`src/rtl/ascii_num_splitter.sv`:
```
// ascii_num_splitter: splits a raw ASCII byte stream into numeric tokens and
// drives the ascii_to_int32 converter's start / char_valid / num_end protocol,
// one token at a time, waiting for result_valid between tokens.
module ascii_num_splitter #(
  parameter int MAX_CHARS = 11,
  parameter int CNT_W     = 16
) (
  input  logic             clk,
  input  logic             rst_n,
  input  logic [7:0]       in_data,
  input  logic             in_valid,
  output logic             in_ready,
  input  logic             flush,
  output logic             conv_start,
  output logic [7:0]       conv_char,
  output logic             conv_char_valid,
  output logic             conv_num_end,
  input  logic             conv_result_valid,
  output logic [CNT_W-1:0] token_count,
  output logic             err_invalid,
  output logic             err_overlong,
  output logic             busy
);

  localparam int LEN_W = $clog2(MAX_CHARS + 1);

  typedef enum logic [2:0] {
    IDLE, SEND_START, SEND_CHAR, IN_NUM, SEND_END, WAIT_RES
  } state_t;

  state_t           state, state_nx;
  logic [7:0]       hold, hold_nx;
  logic [LEN_W-1:0] len, len_nx;
  logic [7:0]       char_nx;
  logic             start_nx, cv_nx, end_nx;
  logic             set_inv, set_ovl, cnt_inc;
  logic             is_digit, is_minus, is_sep, accept;

  assign is_digit = (in_data >= 8'h30) && (in_data <= 8'h39);
  assign is_minus = (in_data == 8'h2D);
  assign is_sep   = (in_data == 8'h20) || (in_data == 8'h09) || (in_data == 8'h2C) ||
                    (in_data == 8'h0D) || (in_data == 8'h0A);

  // Only IDLE and IN_NUM take bytes; flush blocks acceptance so it never
  // races with a byte in the same cycle.
  assign in_ready = ((state == IDLE) || (state == IN_NUM)) && !flush;
  assign accept   = in_valid && in_ready;
  assign busy     = (state != IDLE);

  // Next-state and next-output decode; converter outputs are the registered
  // image of the decisions made here, so each pulse lines up with its state.
  always_comb begin
    state_nx = state;
    hold_nx  = hold;
    len_nx   = len;
    char_nx  = conv_char;
    start_nx = 1'b0;
    cv_nx    = 1'b0;
    end_nx   = 1'b0;
    set_inv  = 1'b0;
    set_ovl  = 1'b0;
    cnt_inc  = 1'b0;
    case (state)
      IDLE: begin
        if (accept) begin
          if (is_digit || is_minus) begin
            hold_nx  = in_data;
            len_nx   = LEN_W'(1);
            state_nx = SEND_START;
            start_nx = 1'b1;
          end else if (!is_sep) begin
            set_inv = 1'b1;
          end
        end
      end
      SEND_START: begin
        // First char goes out the cycle after start, never with it.
        state_nx = SEND_CHAR;
        cv_nx    = 1'b1;
        char_nx  = hold;
      end
      SEND_CHAR: state_nx = IN_NUM;
      IN_NUM: begin
        if (flush) begin
          state_nx = SEND_END;
          end_nx   = 1'b1;
        end else if (accept) begin
          if (is_digit) begin
            if (len < LEN_W'(MAX_CHARS)) begin
              cv_nx   = 1'b1;
              char_nx = in_data;
              len_nx  = len + LEN_W'(1);
            end else begin
              // Excess digit is swallowed; the token stays open.
              set_ovl = 1'b1;
            end
          end else begin
            // Separator, mid-token minus or junk all close the token and
            // are consumed; only the latter two are errors.
            state_nx = SEND_END;
            end_nx   = 1'b1;
            if (!is_sep) set_inv = 1'b1;
          end
        end
      end
      SEND_END: state_nx = WAIT_RES;
      WAIT_RES: begin
        if (conv_result_valid) begin
          cnt_inc  = 1'b1;
          len_nx   = '0;
          state_nx = IDLE;
        end
      end
      default: state_nx = IDLE;
    endcase
  end

  // State, token bookkeeping and registered converter outputs.
  always_ff @(posedge clk or negedge rst_n) begin
    if (!rst_n) begin
      state           <= IDLE;
      hold            <= 8'h00;
      len             <= '0;
      conv_start      <= 1'b0;
      conv_char       <= 8'h00;
      conv_char_valid <= 1'b0;
      conv_num_end    <= 1'b0;
    end else begin
      state           <= state_nx;
      hold            <= hold_nx;
      len             <= len_nx;
      conv_start      <= start_nx;
      conv_char       <= char_nx;
      conv_char_valid <= cv_nx;
      conv_num_end    <= end_nx;
    end
  end

  // Token counter (wraps) and sticky error flags.
  always_ff @(posedge clk or negedge rst_n) begin
    if (!rst_n) begin
      token_count  <= '0;
      err_invalid  <= 1'b0;
      err_overlong <= 1'b0;
    end else begin
      if (cnt_inc) token_count <= token_count + CNT_W'(1);
      if (set_inv) err_invalid <= 1'b1;
      if (set_ovl) err_overlong <= 1'b1;
    end
  end

endmodule

```
`config.mk`:
```
export PLATFORM = ihp-sg13g2
export DESIGN_NAME = ascii_num_splitter
export DESIGN_NICKNAME = d
export VERILOG_FILES = /design/src/rtl/ascii_num_splitter.sv
export SDC_FILE = /design/constraint.sdc
export NUM_CORES = 1
export LEC_CHECK = 0
export BUFFER_PORTS_ARGS = -buffer_cell sg13g2_buf_4
export CAP_MARGIN = 40
export CORE_MARGIN = 35
export CORE_UTILIZATION = 45
export DETAILED_ROUTE_END_ITERATION = 7
export PLACE_DENSITY = 0.68
export SYNTH_ARGS = -nofsm -noshare
export SYNTH_HDL_FRONTEND = slang
export SYNTH_SLANG_ARGS = --single-unit
```
`constraint.sdc`:
```
create_clock -name clk -period 1.8 [get_ports clk]
set_input_delay 0.18 -clock clk [delete_from_list [all_inputs] [get_ports clk]]
set_output_delay 0.18 -clock clk [all_outputs]
set_load 0.005 [all_outputs]
```
After elaboration in Yosys (flattened, before gate mapping)
Index checks and enable logic that the tools add are counted.

Add/sub/neg operators: 2. Magnitude comparators: 3. Eq/ne operators: 20. Multiplexer cells: 46. Reductions and logical operators: 18.

Operators with widths (count): $mux 8 (4); $mux 4 (7); $eq 8x4->1 const B (3); $eq 8x6->1 const B (3); $mux 1 (24); $mux 3 (6); $pmux 3 s6 (1); $add 16x1->16 const B (1); $pmux 8 s2 (1); $pmux 4 s3 (1); $ne 2x2->1 const B (5); $reduce_and 5->1 (2); $ge 8x6->1 const B (1); $le 8x6->1 const B (1); $reduce_and 8->1 (1); $eq 3x2->1 const B (2); $eq 3x3->1 const B (2); $logic_or 1x1->1 (6); $ne 3x3->1 const B (2); $reduce_bool 3->1 (2); $add 4x1->4 const B (1); $lt 4x4->1 const B (1); $ne 2x1->1 const B (2); $pmux 1 s2 (2); other kinds (6) (8).

Flip-flop bits (word level): 44. Bits of input ports: 13. Output and inout bits: 31. Logic and storage cells: 99.

Logic depth before layout (Yosys ltp)
Gate-level depths: netlist of the first run.

Word-level depth: 10. Mapped depth: 8.

Worst setup path before layout of the first run
No wires, ideal clock.

Kind: register to register. Start point: reg state[1]. End point: reg len[0]. Library setup time: 0.122 ns. Arrival time: 1.181 ns. Required time: 1.678 ns. Setup slack: 0.498 ns. Cell stages (with the launch flop): 6. Cells stage by stage: dfrbpq_1 -> xor2_1 -> nor4_2 -> nand4_1 -> a221oi_1 -> mux2_1.

Longest elaborated chain between the ends: 6. Elaborated cells between the ends (all ways): 16. Those cells by class: 9 x eq/ne; 1 x mux; 6 x reduce/logical.

Ends and longest elaborated chain: start, declared (line 31) `state_t state, state_nx;`; start signal, assigned (line 129) `state <= state_nx;`; $eq 3x2->1 / $logic_not 3->1 (equally long branches) (line 46, 63); $logic_or 1x1->1 (line 46) `assign in_ready = ((state == IDLE) || (state == IN_NUM)) && !flush;`; $logic_and 1x1->1 (line 46); $logic_and 1x1->1 (line 47) `assign accept = in_valid && in_ready;`; $ne 2x2->1 (no source line); $reduce_and 8->1 (no source line); end signal, assigned (line 131) `len <= len_nx;`; end, declared (line 33) `logic [LEN_W-1:0] len, len_nx;`.

Parallel ways exist; a longest one is shown, timed or not. A chain may end at the register's enable or synchronous reset.

Final worst setup path of the first run
Ends and elaborated chain as after synthesis.

==> results of run 1 <==
==> cells by family after synthesis <==
family / after synthesis
AND/OR/NAND/NOR: 65
flip-flops: 44
AO/OA/AOI/OAI: 27
multiplexers: 20
XOR/XNOR: 19
buffers and inverters: 16
==> layer usage <==
layer | up-vias | global-route usage, % | wire length [um]
Metal3 | 8 | 6.48 | 3420
Metal1 | 829 | - | -
Metal5 | - | 0 | 0
Metal2 | 702 | 8.56 | 3620
Metal4 | 0 | 0 | 30
==> path summary, 6_finish.rpt <==
check,cells after the start,start,slack (ps),end
worst min-delay path,2,in_data[0],160,hold[0]$_DFFE_PN0P_
worst max-delay path,5,state[1]$_DFFE_PN0P_,250,len[0]$_DFFE_PN0P_
worst min register to register,1,token_count[15]$_DFFE_PN0P_,280,token_count[15]$_DFFE_PN0P_
max in group asynchronous,3,rst_n,1170,len[2]$_DFFE_PN0P_
min in group asynchronous,2,rst_n,320,token_count[7]$_DFFE_PN0P_
worst max register to register,5,state[1]$_DFFE_PN0P_,250,len[0]$_DFFE_PN0P_
==> where the power goes <==
group	switching [mW]	internal, mW
clock	0.215	0.190
combinational	0.296	0.390
sequential	0.0802	1.56
==> layout by cell type, fill, tap and decap left out, types with 7 or more instances in the layout <==
cell type	instances
a21oi_1	13
buf_1	15
buf_4	52
dfrbpq_1	44
inv_1	14
mux2_1	20
nand2_1	13
nor2_1	7
o21ai_1	9
xnor2_1	14
==> flip-flops by register name (all words and copies together) (netlist names) <==
register         flops
conv_char            8
conv_char_valid      1
conv_num_end         1
conv_start           1
err_invalid          1
err_overlong         1
hold                 8
len                  4
state                3
token_count         16
==> cell type report <==
cell class	count	area, um^2
multi-input combinational	131	1530
clock buffer	9	131
fill	417	3340
timing repair buffer	59	742
inverter	10	54.4
sequential	44	2160
clock inverter	4	21.8
==> through the flow <==
stage	cells	total power [mW]	util [%]	hold slack [ps]	cell area, um^2
final	257	2.73	58.1	158	4630
after global routing	257	2.86	58.1	137	4630
after CTS	257	2.77	58.1	150	4630
after detailed placement	244	2.36	56.2	275	4480
after global placement	244	2.36	56.2	273	4480
after floorplan	191	2.09	-	257	3800
==> worst max-delay path: stages (launching register included) <==
cell and delay [ps]:
dfrbpq_1 230, xor2_1 130, nor4_2 230, nand4_1 310
a221oi_1 330, mux2_1 210
==> impl_metrics.ini, run 1 <==
[outcome]
status = finished clean

[floorplanning]
die_y_um = 162
design.portCount = 44
core_area_um2 = 7970
die-area_um2 = 26200
die_x_um = 162
core.rowCount = 23
start_util_pct = 47.7
tapCellCount = 0

[power]
ir_worst_vdd_mv = 3.77
leakagePower_nw = 239
power.density_nw_per_um2 = 590

[cts]
cts.repair.resized = 0
htreeDepth = 3
cts_root_buf = buf_4
cts_buffers = 9
cts.hold.buffers_added = 0
clk_latency_ps = 220
cts_max_path_buffers = 2
cts_sinks = 44
cts_setup_buffers = 0
clkTransAtPathRegs_ps = 50
cts_tree = done

[placed_design]
dp_hpwl_mm = 5.74
place_congestion = 0.501
dp_slack_ps = 266
port_buffers = 43

[synth]
synth.distinct_cells = 28
synth_most_common_cell = dfrbpq_1
synth_compound_area_share_pct = 7.01
yosysTopAreaCell = dfrbpq_1
synth_top_area_share_pct = 56.7
netlist_area_um2 = 3800
synthMuxAreaShare_pct = 9.54
synth_common_cells = dfrbpq_1 (44), mux2_1 (20), xnor2_1 (14)
yosys_warnings = 1
synth_area_leaders = dfrbpq_1 (57%), mux2_1 (9.5%), xnor2_1 (5.3%)
synthSimpleGateAreaFrac_pct = 16.4
ys.flop_type = dfrbpq_1
synth_nets = 204
synth_seq_cells = 44
syn_inst = 191
synth_comb_area_leader = simple AND/OR/NAND/NOR gates
avgSynthCellArea_um2 = 19.9
synthXorXnorAreaFrac_pct = 7.25
ys_seq_area_share_pct = 56.7

[run]
cap_violations = 0

[worst_setup_path]
end_kind = register
crit_required_ps = 1910
start_kind = register
path_max_fanout = 6
arrival_ps = 1660
path_class = register to register

[hold_path]
holdCritPathClass = input port to register

[timing]
fanout_violations = 0
period_share_pct = 86.1
worst_slew_pin_slew_ps = 269
layout_setup_ws_ps = 251
finalMaxSlewViolations = 0
slew_headroom_pct = 89.3
rsz0062_at_grt = false
hold_viol = 0
fin_worst_skew_ps = 4.18
setup-violations-final = 0
fmax_mhz = 645
finalCriticalPeriod_ps = 1550
tns_ps = 0

[global_routing]
grt_pass1_wl_mm = 10.9
track_usage_pct = 3.71
grt_pass1_vias = 1639
overflow = 0
antenna_found_initial = 0
grt_max_degree = 9

[layout]
drive_gt1_share_pct = 21.8
nets = 268
n_antenna_cell = 0
area_growth_pct = 21.8

[routing]
wirelength_mm = 7.07
dr.pass1.iters = 4
final_antenna_net_count = 0
drtIter0Drc = 43
vias = 1539
wire_per_inst_um = 27.5
avgViaCountPerCell = 5.99
drcViolationCount = 0
(Power assumes the default switching activity.)
==> inputs of run 2 (changes only) <==
--- a/config.mk
+++ b/config.mk
@@ -9,6 +9,7 @@
 export CAP_MARGIN = 40
 export CORE_MARGIN = 35
 export CORE_UTILIZATION = 45
+export CTS_BUF_LIST = sg13g2_buf_16
 export DETAILED_ROUTE_END_ITERATION = 7
 export PLACE_DENSITY = 0.68
 export SYNTH_ARGS = -nofsm -noshare
==> run 2 against run 1 <==
  * Sequential power is essentially flat
  * Global-route usage is essentially flat
  * Die area is the same
  * Critical path depth is the same
  * Register-to-register slack is essentially flat
  * Combinational power is essentially flat
  * Final area grew 6.0%
  * Critical path type unchanged
  * Largest cell class unchanged
  * Highest routed layer unchanged
==> impl_metrics.ini, run 2 (synthesis gave the netlist of run 1 again) <==
[routing]
drcViolationCount = 0
vias = 1531
wirelength_mm = 7.08
drtIter0Drc = 58
dr.pass1.iters = 4
final_antenna_net_count = 0
wl_metal4_um = 32
wl_metal3_mm = 3.38
avgViaCountPerCell = 5.96
wire_per_inst_um = 27.5
wl_metal2_mm = 3.67

[timing]
period_share_pct = 85.8
slew_headroom_pct = 89.1
finalCriticalPeriod_ps = 1540
worst_slew_pin_slew_ps = 272
rsz0062_at_grt = false
fanout_violations = 0
fmax_mhz = 648
finalMaxSlewViolations = 0
fin_worst_skew_ps = 2.10
setup-violations-final = 0
hold_viol = 0
tns_ps = 0

[floorplanning]
die-area_um2 = 26200
die_y_um = 162
core.rowCount = 23
design.portCount = 44
core_area_um2 = 7970
tapCellCount = 0
die_x_um = 162
start_util_pct = 47.7

[worst_setup_path]
start_kind = register
arrival_ps = 1580
end_kind = register
path_class = register to register
path_max_fanout = 6
crit_required_ps = 1840

[power]
power.density_nw_per_um2 = 686
switching_share_pct = 20.1
internal-power_mw = 2.69
leakagePower_nw = 231
power.total_mw = 3.37
seq_power_share_pct = 49.0
combPwrFrac_pct = 20.4
switching_power_uw = 676
ir_worst_vdd_mv = 4.55
power_frac_clock_pct = 30.6

[global_routing]
antenna_found_initial = 0
grt_pass1_wl_mm = 10.9
overflow = 0
grt_max_degree = 9
grt_pass1_vias = 1637
track_usage_pct = 3.72

[layout]
num-fill-cells = 395
n_antenna_cell = 0
nets = 268
final_common_cell = dfrbpq_1
utilization_pct = 61.6
top_register = token_count
area_growth_pct = 29.1
final_cell_mix = dfrbpq_1 (44), buf_4 (43), mux2_1 (20), buf_1 (15)
largest_reg_flops = 16
drive_gt1_share_pct = 21.8
biggestRegsByFlops = token_count (16), conv_char (8), hold (8)

[cts]
cts_setup_buffers = 0
cts_max_path_buffers = 2
htreeDepth = 3
cts_sinks = 44
clk_latency_ps = 160
cts.repair.resized = 0
cts_tree = done
cts_buffers = 9
cts_root_buf = buf_16
cts.hold.buffers_added = 0
clkTransAtPathRegs_ps = 20

[placed_design]
dp_hpwl_mm = 5.74
port_buffers = 43
place_congestion = 0.501

[run]
cap_violations = 0

[outcome]
status = finished clean

[hold_path]
holdCritPathClass = input port to register
-- run 2: worst paths after layout --
| path | startpoint | end | slack, ps | cells after the start |
|---|---|---|---|---|
| min in group asynchronous | rst_n | token_count[8]$_DFFE_PN0P_ | 390 | 2 |
| min reg2reg | token_count[15]$_DFFE_PN0P_ | token_count[15]$_DFFE_PN0P_ | 280 | 1 |
| max reg2reg | state[1]$_DFFE_PN0P_ | len[0]$_DFFE_PN0P_ | 260 | 5 |
| max | state[1]$_DFFE_PN0P_ | len[0]$_DFFE_PN0P_ | 260 | 5 |
| max in group asynchronous | rst_n | conv_char[3]$_DFFE_PN0P_ | 1110 | 3 |
| min | in_data[0] | hold[0]$_DFFE_PN0P_ | 230 | 2 |
-- run 2: final cells by class --
cell class / count / area, um^2 / share of cell area [%]
sequential: 44 / 2160 / 43.9
timing repair buffer: 59 / 742 / 15.1
multi-input combinational: 131 / 1530 / 31.1
clock inverter: 4 / 21.8 / 0.443
inverter: 10 / 54.4 / 1.11
clock buffer: 9 / 408 / 8.31
-- run 2: stage by stage --
step,instance area [um^2],hold slack [ps],worst slack [ps],cells
3_3_place_gp,4480,273,280,244
6_report,4910,229,256,257
3_5_place_dp,4480,275,266,244
5_1_grt,4910,218,139,257
4_1_cts,4910,216,256,257
2_1_floorplan,3800,257,498,191
-- run 2: power groups by stage --
| stage | sequential [mW] | clock [mW] | combinational, mW |
|---|---|---|---|
| 2_1_floorplan | 1.64 | 0 | 0.453 |
| 3_3_place_gp | 1.66 | 0 | 0.696 |
| 3_5_place_dp | 1.66 | 0 | 0.697 |
| 4_1_cts | 1.65 | 1.05 | 0.701 |
| 5_1_grt | 1.67 | 1.08 | 0.756 |
| 6_report | 1.65 | 1.03 | 0.687 |
-- run 2: worst max-delay path, stage by stage (launching register included) --
cell      delay (ps)
dfrbpq_1         210
xor2_1           130
nor4_2           220
nand4_1          320
a221oi_1         330
mux2_1           210
-- run 2: routing by layer --
metal / part of all wire, % / vias up / track usage, %
Metal3: 48 / 2 / 6.41
Metal2: 52 / 701 / 8.68
Metal1: - / 828 / -
Metal4: 0.45 / 0 / 0
Metal5: 0 / - / 0
